## config.mk

```make
export PLATFORM = ihp-sg13g2
export DESIGN_NAME = iir_coeff_sequencer
export DESIGN_NICKNAME = d
export VERILOG_FILES = /design/src/rtl/iir_cfg_pkg.sv /design/src/rtl/iir_coeff_sequencer.sv
export SDC_FILE = /design/constraint.sdc
export NUM_CORES = 1
export LEC_CHECK = 0
export BUFFER_PORTS_ARGS = -buffer_cell sg13g2_buf_2
export CAP_MARGIN = 30
export CORE_ASPECT_RATIO = 0.6
export CORE_MARGIN = 22
export CORE_UTILIZATION = 36
export CTS_CLUSTER_DIAMETER = 30
export CTS_CLUSTER_SIZE = 6
export DETAILED_ROUTE_END_ITERATION = 10
export GPL_ROUTABILITY_DRIVEN = 0
export SYNTH_ARGS = -nofsm -noshare
export SYNTH_HDL_FRONTEND = slang
export SYNTH_SLANG_ARGS = --single-unit
```

## constraint.sdc

```tcl
create_clock -name clk -period 3.1 [get_ports clk]
set_input_delay 0.62 -clock clk [delete_from_list [all_inputs] [get_ports clk]]
set_output_delay 0.62 -clock clk [all_outputs]
set_load 0.005 [all_outputs]
```

## src/rtl/iir_cfg_pkg.sv

```systemverilog
// Shared constants and types for the notch IIR chain configuration path.
// Stage indices double as bit positions in stage masks and bypass vectors.
package iir_cfg_pkg;

  localparam int unsigned IIR_2_4_NOTCH = 2;
  localparam int unsigned IIR_2_NOTCH   = 1;
  localparam int unsigned IIR_1_NOTCH   = 0;

  localparam int unsigned NUM_COEFF_DEPTH = 3;
  localparam int unsigned DEN_COEFF_DEPTH = 2;
  localparam int unsigned WORDS_PER_STAGE = NUM_COEFF_DEPTH + DEN_COEFF_DEPTH;

  typedef enum logic [2:0] {
    IDLE,
    SELECT,
    COLLECT,
    WRITE,
    FLUSH,
    DONE
  } seq_state_t;

  // Chain order is 2.4 MHz, then 1 MHz, then 2 MHz; caller guarantees mask != 0.
  function automatic logic [1:0] first_pending(input logic [2:0] mask);
    if (mask[IIR_2_4_NOTCH]) begin
      return 2'(IIR_2_4_NOTCH);
    end else if (mask[IIR_1_NOTCH]) begin
      return 2'(IIR_1_NOTCH);
    end else begin
      return 2'(IIR_2_NOTCH);
    end
  endfunction

endpackage

```

## src/rtl/iir_coeff_sequencer.sv

```systemverilog
// Coefficient reload sequencer for the three-stage notch IIR chain: collects five words per
// selected stage, pulses that stage's write enables and holds it in bypass until it has flushed.
module iir_coeff_sequencer
  import iir_cfg_pkg::*;
#(
  parameter int unsigned COEFF_WIDTH   = 20,
  parameter int unsigned FLUSH_SAMPLES = 2,
  parameter int unsigned FLUSH_CNT_W   = 4
) (
  input  logic                                           clk,
  input  logic                                           rst_n,
  input  logic                                           valid_in,
  input  logic                                           cfg_start,
  input  logic [2:0]                                     cfg_stage_mask,
  input  logic                                           cfg_abort,
  input  logic                                           coeff_valid,
  input  logic [COEFF_WIDTH-1:0]                         coeff_data,
  output logic                                           coeff_ready,
  input  logic [2:0]                                     bypass_req,
  output logic                                           bypass_2_4,
  output logic                                           bypass_2,
  output logic                                           bypass_1,
  output logic [NUM_COEFF_DEPTH-1:0][COEFF_WIDTH-1:0]    num_coeff_out,
  output logic [DEN_COEFF_DEPTH-1:0][COEFF_WIDTH-1:0]    den_coeff_out,
  output logic                                           num_coeff_2_4_wr_en,
  output logic                                           den_coeff_2_4_wr_en,
  output logic                                           num_coeff_2_wr_en,
  output logic                                           den_coeff_2_wr_en,
  output logic                                           num_coeff_1_wr_en,
  output logic                                           den_coeff_1_wr_en,
  output logic                                           busy,
  output logic                                           done,
  output logic                                           aborted
);

  localparam logic [FLUSH_CNT_W-1:0] FlushTarget = FLUSH_CNT_W'(FLUSH_SAMPLES);
  localparam logic [FLUSH_CNT_W-1:0] FlushOne    = FLUSH_CNT_W'(1);
  localparam logic [2:0]             LastWord    = 3'(WORDS_PER_STAGE - 1);

  seq_state_t                                  state_q;
  logic [2:0]                                  mask_q;
  logic [2:0]                                  force_q;
  logic [2:0]                                  bypass_q;
  logic [1:0]                                  sel_q;
  logic [2:0]                                  cnt_q;
  logic [FLUSH_CNT_W-1:0]                      flush_q;
  logic [NUM_COEFF_DEPTH-1:0][COEFF_WIDTH-1:0] num_q;
  logic [DEN_COEFF_DEPTH-1:0][COEFF_WIDTH-1:0] den_q;
  logic                                        done_q;
  logic                                        aborted_q;
  logic                                        handshake;
  logic [2:0]                                  wr_sel;

  assign handshake = coeff_valid & coeff_ready;

  // An abort arriving during WRITE still suppresses the write enables of that cycle.
  always_comb begin
    wr_sel = 3'b000;
    if (state_q == WRITE && !cfg_abort) begin
      wr_sel = 3'b001 << sel_q;
    end
  end

  always_ff @(posedge clk or negedge rst_n) begin
    if (!rst_n) begin
      state_q   <= IDLE;
      mask_q    <= 3'b000;
      force_q   <= 3'b000;
      bypass_q  <= 3'b000;
      sel_q     <= 2'd0;
      cnt_q     <= 3'd0;
      flush_q   <= '0;
      num_q     <= '0;
      den_q     <= '0;
      done_q    <= 1'b0;
      aborted_q <= 1'b0;
    end else begin
      done_q    <= 1'b0;
      aborted_q <= 1'b0;
      bypass_q  <= bypass_req | force_q;

      if (cfg_abort && state_q != IDLE) begin
        state_q   <= IDLE;
        aborted_q <= 1'b1;
        force_q   <= 3'b000;
        mask_q    <= 3'b000;
        cnt_q     <= 3'd0;
        flush_q   <= '0;
      end else begin
        unique case (state_q)
          IDLE: begin
            if (cfg_start) begin
              if (cfg_stage_mask != 3'b000) begin
                mask_q  <= cfg_stage_mask;
                state_q <= SELECT;
              end else begin
                state_q <= DONE;
              end
            end
          end
          SELECT: begin
            if (mask_q == 3'b000) begin
              state_q <= DONE;
            end else begin
              sel_q   <= first_pending(mask_q);
              force_q <= 3'b001 << first_pending(mask_q);
              cnt_q   <= 3'd0;
              state_q <= COLLECT;
            end
          end
          COLLECT: begin
            if (handshake) begin
              unique case (cnt_q)
                3'd0:    num_q[0] <= coeff_data;
                3'd1:    num_q[1] <= coeff_data;
                3'd2:    num_q[2] <= coeff_data;
                3'd3:    den_q[0] <= coeff_data;
                3'd4:    den_q[1] <= coeff_data;
                default: ;
              endcase
              cnt_q <= cnt_q + 3'd1;
              if (cnt_q == LastWord) begin
                state_q <= WRITE;
              end
            end
          end
          WRITE: begin
            flush_q <= '0;
            state_q <= FLUSH;
          end
          FLUSH: begin
            if (flush_q == FlushTarget) begin
              force_q <= 3'b000;
              mask_q  <= mask_q & ~(3'b001 << sel_q);
              state_q <= SELECT;
            end else if (valid_in) begin
              flush_q <= flush_q + FlushOne;
            end
          end
          DONE: begin
            done_q  <= 1'b1;
            state_q <= IDLE;
          end
          default: state_q <= IDLE;
        endcase
      end
    end
  end

  assign coeff_ready = (state_q == COLLECT);
  assign busy        = (state_q != IDLE);
  assign done        = done_q;
  assign aborted     = aborted_q;

  assign bypass_2_4 = bypass_q[IIR_2_4_NOTCH];
  assign bypass_2   = bypass_q[IIR_2_NOTCH];
  assign bypass_1   = bypass_q[IIR_1_NOTCH];

  assign num_coeff_out = num_q;
  assign den_coeff_out = den_q;

  assign num_coeff_2_4_wr_en = wr_sel[IIR_2_4_NOTCH];
  assign den_coeff_2_4_wr_en = wr_sel[IIR_2_4_NOTCH];
  assign num_coeff_2_wr_en   = wr_sel[IIR_2_NOTCH];
  assign den_coeff_2_wr_en   = wr_sel[IIR_2_NOTCH];
  assign num_coeff_1_wr_en   = wr_sel[IIR_1_NOTCH];
  assign den_coeff_1_wr_en   = wr_sel[IIR_1_NOTCH];

endmodule

```

* After elaboration in Yosys (flattened, before gate mapping)
Cells that the tools add are included.
** Word-level totals
- Register bits after elaboration :: 123
- Output and inout port bits :: 113
- Input bits :: 32
- Word-level logic and storage cells :: 99
** Operators by class
- Reduce and logical (&&, ||, !) cells :: 23
- Muxes and demuxes :: 34
- $add $sub $neg :: 2
- Equality and inequality tests :: 18
- Bitwise operators :: 6
- Shift operators :: 2
** Operators by type and width (number)
- two-way mux 3 bit :: 18
- AND reduction 4 bit :: 7
- != test 3 bit, second input constant :: 6
- case mux 3 bit (2 select lines) :: 3
- nonzero test 3 bit :: 6
- case mux 3 bit (5 select lines) :: 1
- == test 3 x 2 -> 1 bit, second input constant :: 4
- two-way mux 4 bit :: 3
- AND reduction 3 bit :: 4
- == test 3 bit, second input constant :: 3
- logical NOT 3 bit :: 3
- two-way mux 2 bit :: 4
- case mux 4 bit (2 select lines) :: 1
- == test 3 x 1 -> 1 bit, second input constant :: 2
- != test 3 x 1 -> 1 bit, second input constant :: 2
- left shift 1 x 2 -> 3 bit, first input constant :: 2
- adder 4 x 1 -> 4 bit, second input constant :: 1
- == test 4 x 2 -> 1 bit, second input constant :: 1
- two-way mux 1 bit :: 4
- adder 3 x 1 -> 3 bit, second input constant :: 1
- bitwise AND 3 bit :: 1
- inverter 3 bit :: 1
- OR 3 bit :: 1
- logical AND 1 bit :: 2
- other kinds (3) :: 4

* Depth between registers and ports, before layout
Gate-level depths: netlist (run 1).
- Depth in word-level cells :: 9
- Mapped depth :: 8
- Mapped depth without buffers :: 6

* Least setup slack after synthesis (run 1)
Ideal clock, no wire load.
- Path type :: input port to output port
- Start :: input port cfg_abort
- End :: output port num_coeff_1_wr_en
- Buffers on the path :: 2
- Required time :: 2.480 ns
- Slack :: 1.333 ns
- Arrival :: 1.147 ns
- Stages on the path :: 5
- Path through :: buf_8 -> nor2_2 -> nand3_1 -> nor3_1 -> buf_1
** Between the ends
- Cells in the longest elaborated chain, start to end :: 3
** RTL lines
- from (decl) :: RTL line iir_coeff_sequencer.sv:15 : input logic cfg_abort,
- logical NOT 1 bit :: RTL line iir_coeff_sequencer.sv:59 : if (state_q == WRITE && !cfg_abort) begin
- logical AND 1 bit :: RTL line iir_coeff_sequencer.sv:59
- two-way mux 3 bit :: RTL line iir_coeff_sequencer.sv:59
- to (decl) :: RTL line iir_coeff_sequencer.sv:29 : output logic num_coeff_1_wr_en,
Every way passes these cells.

* Worst setup path after layout (run 1)
- Start :: input port cfg_abort
- End :: output port num_coeff_2_wr_en
** Between the ends
- Cells in the longest elaborated chain, start to end :: 3
** RTL lines
- logical NOT 1 bit :: RTL line iir_coeff_sequencer.sv:59
- logical AND 1 bit :: RTL line iir_coeff_sequencer.sv:59
- two-way mux 3 bit :: RTL line iir_coeff_sequencer.sv:59
- to (decl) :: RTL line iir_coeff_sequencer.sv:27 : output logic num_coeff_2_wr_en,
Every way passes these cells.

==> impl_metrics.json, run 1 <==
{
  "synth_top_area_share_pct": 65.9,
  "max_freq_mhz": 517,
  "fin_setup_tns_ns": 0,
  "antenna_cells": 0,
  "fin_cells": 576,
  "firstDrtPassIters": 4,
  "yosysSeqAreaShare_pct": 65.9,
  "power.density_nw_per_um2": 436,
  "tightestPinTransition_ns": 0.618,
  "r2r_end": "den_coeff_out[21]",
  "worst_slack_ns": 1.17,
  "critPathMaxFanout": 6,
  "crit_cells": 5,
  "skew_ns": 0.0112,
  "critPathLaunch": "cfg_abort",
  "use_metal2_pct": 14.9,
  "viasPerCell": 6.09,
  "portBuffers": 144,
  "grt_overflow": 0,
  "route.metal3.wl_um": 9630,
  "pre_cts_ws_ns": 0.934,
  "slowest_delay_ns": 0.19,
  "status": "complete, but fails checks",
  "routed_wl_um": 20400,
  "syn_nets": 393,
  "cp_cell_sequence": "buf_2 > nor2_2 > nand3_1 > nor3_1 > buf_2",
  "synth_area_leader_cell": "dfrbpq_1",
  "final_layout_size_suffix_gt1_share_pct": 34.4,
  "finalCritPeriodShare_pct": 62.4,
  "grtUsagemetal3_pct": 11.2,
  "wl_metal2_um": 10700,
  "cp.required_ns": 2.48,
  "maxSlewHeadroom_pct": 75.3,
  "cp_slowest_cell": "nand3_1",
  "grt_pass1_wl_um": 30100,
  "fp.dieW_um": 250,
  "critPathTopFamily": "simple AND/OR/NAND/NOR gates",
  "cp.arrival_ns": 1.31,
  "place_inst": 522,
  "reg2reg_depth": 5,
  "maxCapViolCount": 0,
  "drv_fanout": 1,
  "timing.final.crit_period_ns": 1.93,
  "clkSinkCount": 123,
  "hold_viol": 0,
  "dpl.hpwl_um": 15700,
  "tapCellCount": 0,
  "yosysUniqueCellTypes": 28,
  "cell_internal_pwr_mw": 4.27,
  "regArea_um2": 6030,
  "finalPower_mw": 5.25,
  "route.detailed.wl_per_inst_um": 35.4,
  "hold_buffers": 0,
  "clk_pin_slew_ns": 0.03,
  "grt_use_total_pct": 6.44,
  "top_usage_layer": "Metal2",
  "r2r-start": "cnt_q[1]",
  "clk_latency_ns": 0.37,
  "syn_area_um2": 9150,
  "cp-end-kind": "primary output",
  "ys_warn_count": 1,
  "cts_buffers": 49,
  "cts_buffer_depth": 3,
  "dr_total_vias": 3506,
  "die_y_um": 167,
  "postCtsSetupRepairBufs": 0,
  "holdWs_ns": 0.291,
  "post_cts_resized": 0,
  "netlist_instances": 361,
  "root_buffer": "buf_8",
  "area_delta_synth_final_pct": 31.5,
  "grt_antenna_before_repair": 0,
  "nFillCells": 1379,
  "setup_viol": 0,
  "drtIter0Drc": 83,
  "core_area_um2": 24900,
  "hold_class": "flip-flop to flip-flop",
  "io_pins": 145,
  "cp_common_cell": "buf_2",
  "violations": "max-fanout violations",
  "grt_setup_unrepaired": "false",
  "avgSynthCellArea_um2": 25.3,
  "holdPathStages": 2,
  "synth_area_leaders": "dfrbpq_1 66%, mux2_1 20%, o21ai_1 1.9%, nand3_1 1.3%, nand2_1 1.2%",
  "slew_violations": 0,
  "r2r_setup_slack_ns": 1.40,
  "cp-start-kind": "input pin",
  "vdd_drop_max_mv": 5.45,
  "synth_seq_cells": 123,
  "clockPowerShare_pct": 40.6,
  "htreeDepth": 5,
  "finalNetCount": 605,
  "metal4_length_um": 122,
  "switching_share_pct": 18.7,
  "cts_tree": "done",
  "p_leak_nw": 898,
  "metal4_usage_pct": 0,
  "core.rowCount": 32,
  "antenna_left": 0,
  "post-route-drc-count": 0,
  "seq_power_share_pct": 49.1,
  "critPathKind": "input pin to primary output",
  "p_comb_share_pct": 10.2,
  "grt_max_degree": 17,
  "start_util_pct": 36.8,
  "path_buf_inv": 2,
  "dieArea_um2": 41800,
  "multi_input_area_um2": 2860,
  "grt_pass1_vias": 3879,
  "crit_end": "num_coeff_2_wr_en",
  "p_switching_mw": 0.980
}
## power groups by stage
stage	registers, mW	logic (mW)	clock network, mW
final	2.58	0.537	2.13
after global routing	2.60	0.594	2.23
after CTS	2.58	0.545	2.15
after detailed placement	2.60	0.542	0
after global placement	2.59	0.529	0
after floorplan	2.57	0.279	0
## tightest hold or removal path: stages (launching register included)
cell and delay [ns]:
dfrbpq_1 0.18, nand2_1 0.04, o21ai_1 0.04
## flip-flops by register name, indices dropped and copies added (netlist names)
register and count:
done 1, mask_q 3, aborted 1, num_coeff_out 60, den_coeff_out 40, sel_q 2, force_q 3, flush_q 4
cnt_q 3, bypass_q 3, state_q 3
## logic make-up after synthesis
| group | share of synthesized area [%] |
|---|---|
| buffers and inverters | 2.88 |
| AOI/OAI and AO/OA | 3.85 |
| DFF | 65.9 |
| muxes | 19.8 |
| and+or+nand+nor | 7.59 |
## per-stage QoR
step	instance area, um2	utilization [%]
3_5_place_dp	10500	42.3
6_report	12000	48.4
2_1_floorplan	9150	-
5_1_grt	12000	48.4
4_1_cts	12000	48.4
3_3_place_gp	10500	42.3
## layout make-up
class / instances / area share (%)
inverters: 8 / 0.362
repair buffers: 179 / 13.0
multi-input cells: 212 / 23.8
flip-flops and latches: 123 / 50.1
clock buffers: 49 / 12.5
clock inverters: 5 / 0.226
## routing by layer
layer / up-vias / part of all wire [%]
Metal3: 40 / 47
Metal1: 1810 / -
Metal5: - / 0
Metal4: 0 / 0.60
Metal2: 1656 / 52
## worst min-delay path by stage
| stage | slack, ns | from | to |
|---|---|---|---|
| after floorplan | 0.26 | force_q[0] | force_q[0] |
| after global placement | 0.28 | force_q[0] | force_q[0] |
| after detailed placement | 0.29 | force_q[0] | force_q[0] |
| after CTS | 0.30 | force_q[0] | force_q[0] |
| after global routing | 0.32 | num_coeff_out[26] | num_coeff_out[26] |
| final | 0.29 | force_q[0] | force_q[0] |
## cells in the mapped netlist, drive strengths merged
cell	instances
dfrbpq	123
mux2	100
o21ai	19
buf	18
nand2	15
nand3	13
nor2	13
a21oi	9
inv	8
nor3	8
or2	5
a22oi	4
nand2b	4
nand3b	4
nor2b	4
or3	3
a21o	2
a221oi	2
and2	2
and3	2
nand4	1
nor4	1
or4	1
## layout by cell type, fill, tap and decap left out, types with 2 or more instances in the layout
cell / netlist / routed
nand2b_1: 4 / 4
a21oi_1: 9 / 9
buf_8: 3 / 33
inv_1: 8 / 13
nor3_1: 7 / 7
or3_1: 3 / 3
nand3b_1: 4 / 4
nand2_1: 15 / 15
nor2_1: 11 / 11
and2_1: 2 / 2
or2_1: 5 / 5
nor2b_1: 4 / 4
and3_1: 2 / 2
nand3_1: 13 / 13
buf_16: 0 / 16
nor2_2: 2 / 2
a21o_1: 2 / 2
buf_2: 6 / 145
mux2_1: 100 / 100
o21ai_1: 19 / 19
buf_1: 5 / 33
a221oi_1: 2 / 2
a22oi_1: 4 / 4
dfrbpq_1: 123 / 123
No activity file was read; power rests on OpenSTA's default activity.
==> run 2, diff against run 1 <==
Clock period 3.1 ns to 1.7 ns, I/O delays scaled along.
==> run 2 against run 1 <==
The flow still finishes with violations (max-fanout violations). Clock power is 82% higher. Largest cell class unchanged. Die area unchanged. Sequential share of layout area down 0.54 points.
==> impl_metrics.json, run 2 (synthesis results as in run 1) <==
{
  "finalCritPeriodShare_pct": 93.8,
  "portBuffers": 144,
  "r2r-start": "state_q[1]",
  "core.rowCount": 32,
  "root_buffer": "buf_8",
  "postCtsSetupRepairBufs": 0,
  "post-route-drc-count": 0,
  "start_util_pct": 36.8,
  "hold_buffers": 0,
  "cp_slowest_cell": "dfrbpq_1",
  "finalNetCount": 618,
  "drtIter0Drc": 93,
  "maxCapViolCount": 0,
  "most-common-layout-cells": "156 x buf_2, 123 x dfrbpq_1, 100 x mux2_1, 34 x buf_8, 34 x buf_1",
  "cp_cell_sequence": "nor2_2 > buf_1 > nand3_1 > nor3_1 > buf_2",
  "cp.arrival_ns": 1.25,
  "hold_class": "input pin to flip-flop",
  "final_common_cell": "buf_2",
  "cp.required_ns": 1.36,
  "place_inst": 535,
  "die_y_um": 167,
  "skew_ns": 0.00470,
  "grt_pass1_wl_um": 30200,
  "setup_viol": 0,
  "antenna_left": 0,
  "htreeDepth": 5,
  "antenna_cells": 0,
  "final_layout_size_suffix_gt1_share_pct": 35.7,
  "r2r_end": "den_coeff_out[1]",
  "fin_setup_tns_ns": 0,
  "reg2reg_depth": 6,
  "cts_buffers": 49,
  "hold_path_end": "bypass_q[2]",
  "clk_latency_ns": 0.36,
  "cts_tree": "done",
  "violations": "max-fanout violations",
  "critPathTopFamily": "simple AND/OR/NAND/NOR gates",
  "cts_buffer_depth": 3,
  "grt_use_total_pct": 6.49,
  "grt_pass1_vias": 3901,
  "grt_antenna_before_repair": 0,
  "hold_start": "bypass_req[2]",
  "max_freq_mhz": 627,
  "p_leak_nw": 892,
  "maxSlewHeadroom_pct": 84.1,
  "holdPathStages": 2,
  "area_delta_synth_final_pct": 32.9,
  "hold_viol": 0,
  "viasPerCell": 5.90,
  "fp.dieW_um": 250,
  "grt_setup_unrepaired": "false",
  "slew_violations": 0,
  "firstDrtPassIters": 4,
  "pre_cts_ws_ns": 0.168,
  "io_pins": 145,
  "worst_slack_ns": 0.106,
  "critPathMaxFanout": 5,
  "post_cts_resized": 0,
  "largest_reg_flops": 60,
  "path_buf_inv": 2,
  "cp-start-kind": "flip-flop",
  "grt_overflow": 0,
  "cp-end-kind": "primary output",
  "fin_cells": 589,
  "critPathKind": "flip-flop to primary output",
  "route.detailed.wl_per_inst_um": 34.2,
  "routed_wl_um": 20100,
  "status": "complete, but fails checks",
  "r2r_setup_slack_ns": 0.23,
  "clkSinkCount": 123,
  "grt_max_degree": 17,
  "dieArea_um2": 41800,
  "power.density_nw_per_um2": 785,
  "drv_fanout": 1,
  "tightestPinTransition_ns": 0.398,
  "dr_total_vias": 3474,
  "core_area_um2": 24900,
  "tapCellCount": 0,
  "nFillCells": 1373,
  "dpl.hpwl_um": 15700,
  "clk_pin_slew_ns": 0.02,
  "vdd_drop_max_mv": 7.85,
  "post-route-util_pct": 48.9,
  "slowest_delay_ns": 0.22,
  "timing.final.crit_period_ns": 1.59
}
[run 2: worst max path at each step]
stage                      from             endpoint  depth (start not counted)
floorplan             cfg_abort    den_coeff_out[10]                          8
global placement    coeff_valid    den_coeff_out[28]                          6
detailed placement  coeff_valid    den_coeff_out[25]                          6
CTS                  state_q[2]  num_coeff_2_4_wr_en                          5
global route         state_q[2]  num_coeff_2_4_wr_en                          5
finish               state_q[2]  num_coeff_2_4_wr_en                          5
[run 2: cell type report]
type,instances,area [um2],area share [%]
repair buffers,192,1700,14.0
clock inverters,5,27.2,0.224
clock buffers,49,1500,12.4
multi-input cells,212,2860,23.5
flip-flops and latches,123,6030,49.5
inverters,8,43.5,0.358
[run 2: metrics by stage]
step           area, um2  power [mW]  hold WS (ns)
6_report           12200        9.55         0.149
3_5_place_dp       10600        5.71         0.289
4_1_cts            12200        9.60         0.138
2_1_floorplan       9150        5.20         0.260
3_3_place_gp       10600        5.70         0.283
5_1_grt            12200        9.89         0.122
[run 2: layer usage]
metal	up-vias	wire [um]	global-route usage, %
Metal1	1835	-	-
Metal4	0	33	0
Metal3	13	9670	11.5
Metal5	-	0	0
Metal2	1626	10400	14.8
[run 2: worst register-to-register path, stage by stage (launching register included)]
cell and delay [ns]:
dfrbpq_1 0.26, nor2b_1 0.17, nand3_1 0.17, nor2_2 0.12, and3_1 0.25, buf_2 0.20
mux2_1 0.19
[run 2: power breakdown]
part | internal (mW) | total [mW] | switching [mW]
sequential | 4.52 | 4.70 | 0.177
clock | 2.79 | 3.87 | 1.08
combinational | 0.479 | 0.974 | 0.494
==> run 3, diff against run 2 <==
Clock period 1.7 ns to 1.5 ns, I/O delays scaled along.
==> run 3 against run 2 <==
The run still ends with max-fanout violations unresolved. Cell area is 0.91% higher. Power increased by 15%. Clock skew up 0.0022 ns. Critical endpoint is now den_coeff_1_wr_en. Largest cell class unchanged. Highest routed layer unchanged.
==> impl_metrics.json, run 3 (synthesis results as in run 1) <==
{
  "status": "complete, but fails checks",
  "violations": "max-fanout violations",
  "dpl.hpwl_um": 15700,
  "start_util_pct": 36.8,
  "die_y_um": 167,
  "setup_viol": 0,
  "tightestPinTransition_ns": 0.341,
  "root_buffer": "buf_8",
  "grt_pass1_vias": 3993,
  "htreeDepth": 5,
  "finalNetCount": 624,
  "power.density_nw_per_um2": 891,
  "drtIter0Drc": 149,
  "dr_total_vias": 3534,
  "cts_tree": "done",
  "drv_fanout": 1,
  "finalCritPeriodShare_pct": 94.9,
  "pre_cts_ws_ns": 0.0442,
  "p_leak_nw": 892,
  "crit_end": "den_coeff_1_wr_en",
  "grt_use_total_pct": 6.49,
  "firstDrtPassIters": 4,
  "cp-start-kind": "flip-flop",
  "clk_latency_ns": 0.36,
  "r2r_setup_slack_ns": 0.16,
  "timing.final.crit_period_ns": 1.42,
  "fin_setup_tns_ns": 0,
  "switching_share_pct": 18.8,
  "tapCellCount": 0,
  "io_pins": 145,
  "max_freq_mhz": 702,
  "fp.dieW_um": 250,
  "antenna_cells": 0,
  "maxCapViolCount": 0,
  "cts_buffer_depth": 3,
  "maxSlewHeadroom_pct": 86.4,
  "core.rowCount": 32,
  "route.detailed.wl_per_inst_um": 34.6,
  "r2r_end": "den_coeff_out[36]",
  "cp.required_ns": 1.20,
  "core_area_um2": 24900,
  "cp.arrival_ns": 1.12,
  "most-common-layout-cells": "149 x buf_2, 121 x dfrbpq_1, 100 x mux2_1, 40 x buf_1, 36 x buf_8",
  "grt_overflow": 0,
  "dieArea_um2": 41800,
  "clockPowerShare_pct": 40.4,
  "skew_ns": 0.00689,
  "final_layout_size_suffix_gt1_share_pct": 35.8,
  "cp-end-kind": "primary output",
  "grt_max_degree": 17,
  "clkSinkCount": 123,
  "r2r-start": "cnt_q[1]",
  "slew_violations": 0,
  "clk_pin_slew_ns": 0.02,
  "seq_power_share_pct": 48.8,
  "final_common_cell": "buf_2",
  "grt_pass1_wl_um": 30200,
  "p_comb_share_pct": 10.8,
  "hold_viol": 0,
  "hold_start": "cfg_stage_mask[1]",
  "portBuffers": 144,
  "p_switching_mw": 2.06,
  "cell_internal_pwr_mw": 8.87,
  "area_delta_synth_final_pct": 34.1,
  "antenna_left": 0,
  "routed_wl_um": 20600,
  "critPathKind": "flip-flop to primary output",
  "largest_reg_flops": 60,
  "viasPerCell": 5.94,
  "hold_class": "input pin to flip-flop",
  "worst_slack_ns": 0.0759,
  "post-route-drc-count": 0,
  "critPathLaunch": "state_q[2]",
  "cts_buffers": 49,
  "grt_antenna_before_repair": 0,
  "vdd_drop_max_mv": 11.4,
  "critPathMaxFanout": 5,
  "reg2reg_depth": 6
}
run 3: cell count changes in the layout (fill, tap and decap cells not counted), sizes merged:
cell  before  now
buf      241  247
run 3: critical path: stages, from the launching register on:
cell and delay, ns:
dfrbpq_2 0.20, nor2_2 0.11, nand3_1 0.16, buf_1 0.11
nor3_2 0.08, buf_2 0.10
run 3: repair_timing:
item,in CTS,in global routing
setup endpoints to repair,6,19
hold buffers,0,0
setup buffers,1,4
pin swaps,1,2
gates resized for setup,3,5
run 3: stage by stage:
| step | cells | utilization [%] | power [mW] | hold slack (ns) | cell area [um2] |
|---|---|---|---|---|---|
| finish | 595 | 49.4 | 10.9 | 0.106 | 12300 |
| CTS | 591 | 49.2 | 11.0 | 0.0856 | 12200 |
| global route | 595 | 49.4 | 11.3 | 0.0749 | 12300 |
| floorplan | 361 | - | 5.89 | 0.260 | 9150 |
| global placement | 537 | 43.0 | 6.47 | 0.285 | 10700 |
| detailed placement | 537 | 43.0 | 6.51 | 0.281 | 10700 |
run 3: layout make-up:
class / instances / area [um2]
fillers: 1349 / 12600
repair buffers: 198 / 1800
multi-input cells: 212 / 2870
inverters: 8 / 43.5
flip-flops and latches: 123 / 6030
clock inverters: 5 / 27.2
clock buffers: 49 / 1500
run 3: power by group through the flow:
| stage | sequential [mW] | clock, mW | combinational (mW) |
|---|---|---|---|
| 6_report | 5.33 | 4.42 | 1.18 |
| 5_1_grt | 5.37 | 4.63 | 1.29 |
| 4_1_cts | 5.33 | 4.46 | 1.17 |
| 3_5_place_dp | 5.35 | 0 | 1.16 |
| 3_3_place_gp | 5.34 | 0 | 1.13 |
| 2_1_floorplan | 5.31 | 0 | 0.576 |
run 3: worst min-delay path by stage:
stage                       to  slack (ns)  depth (start not counted)
floorplan           force_q[0]        0.26                          2
global placement    force_q[0]        0.29                          2
detailed placement  force_q[0]        0.28                          2
CTS                  mask_q[1]        0.09                          3
global route         mask_q[1]        0.07                          3
finish               mask_q[1]        0.11                          3
run 3: per-layer routing:
metal	wire (um)	up-vias	part of all wire (%)	GRT usage (%)
Metal1	-	1847	-	-
Metal2	10600	1669	51	14.6
Metal3	9940	18	48	11.6
Metal4	66	0	0.32	0
Metal5	0	-	0	0
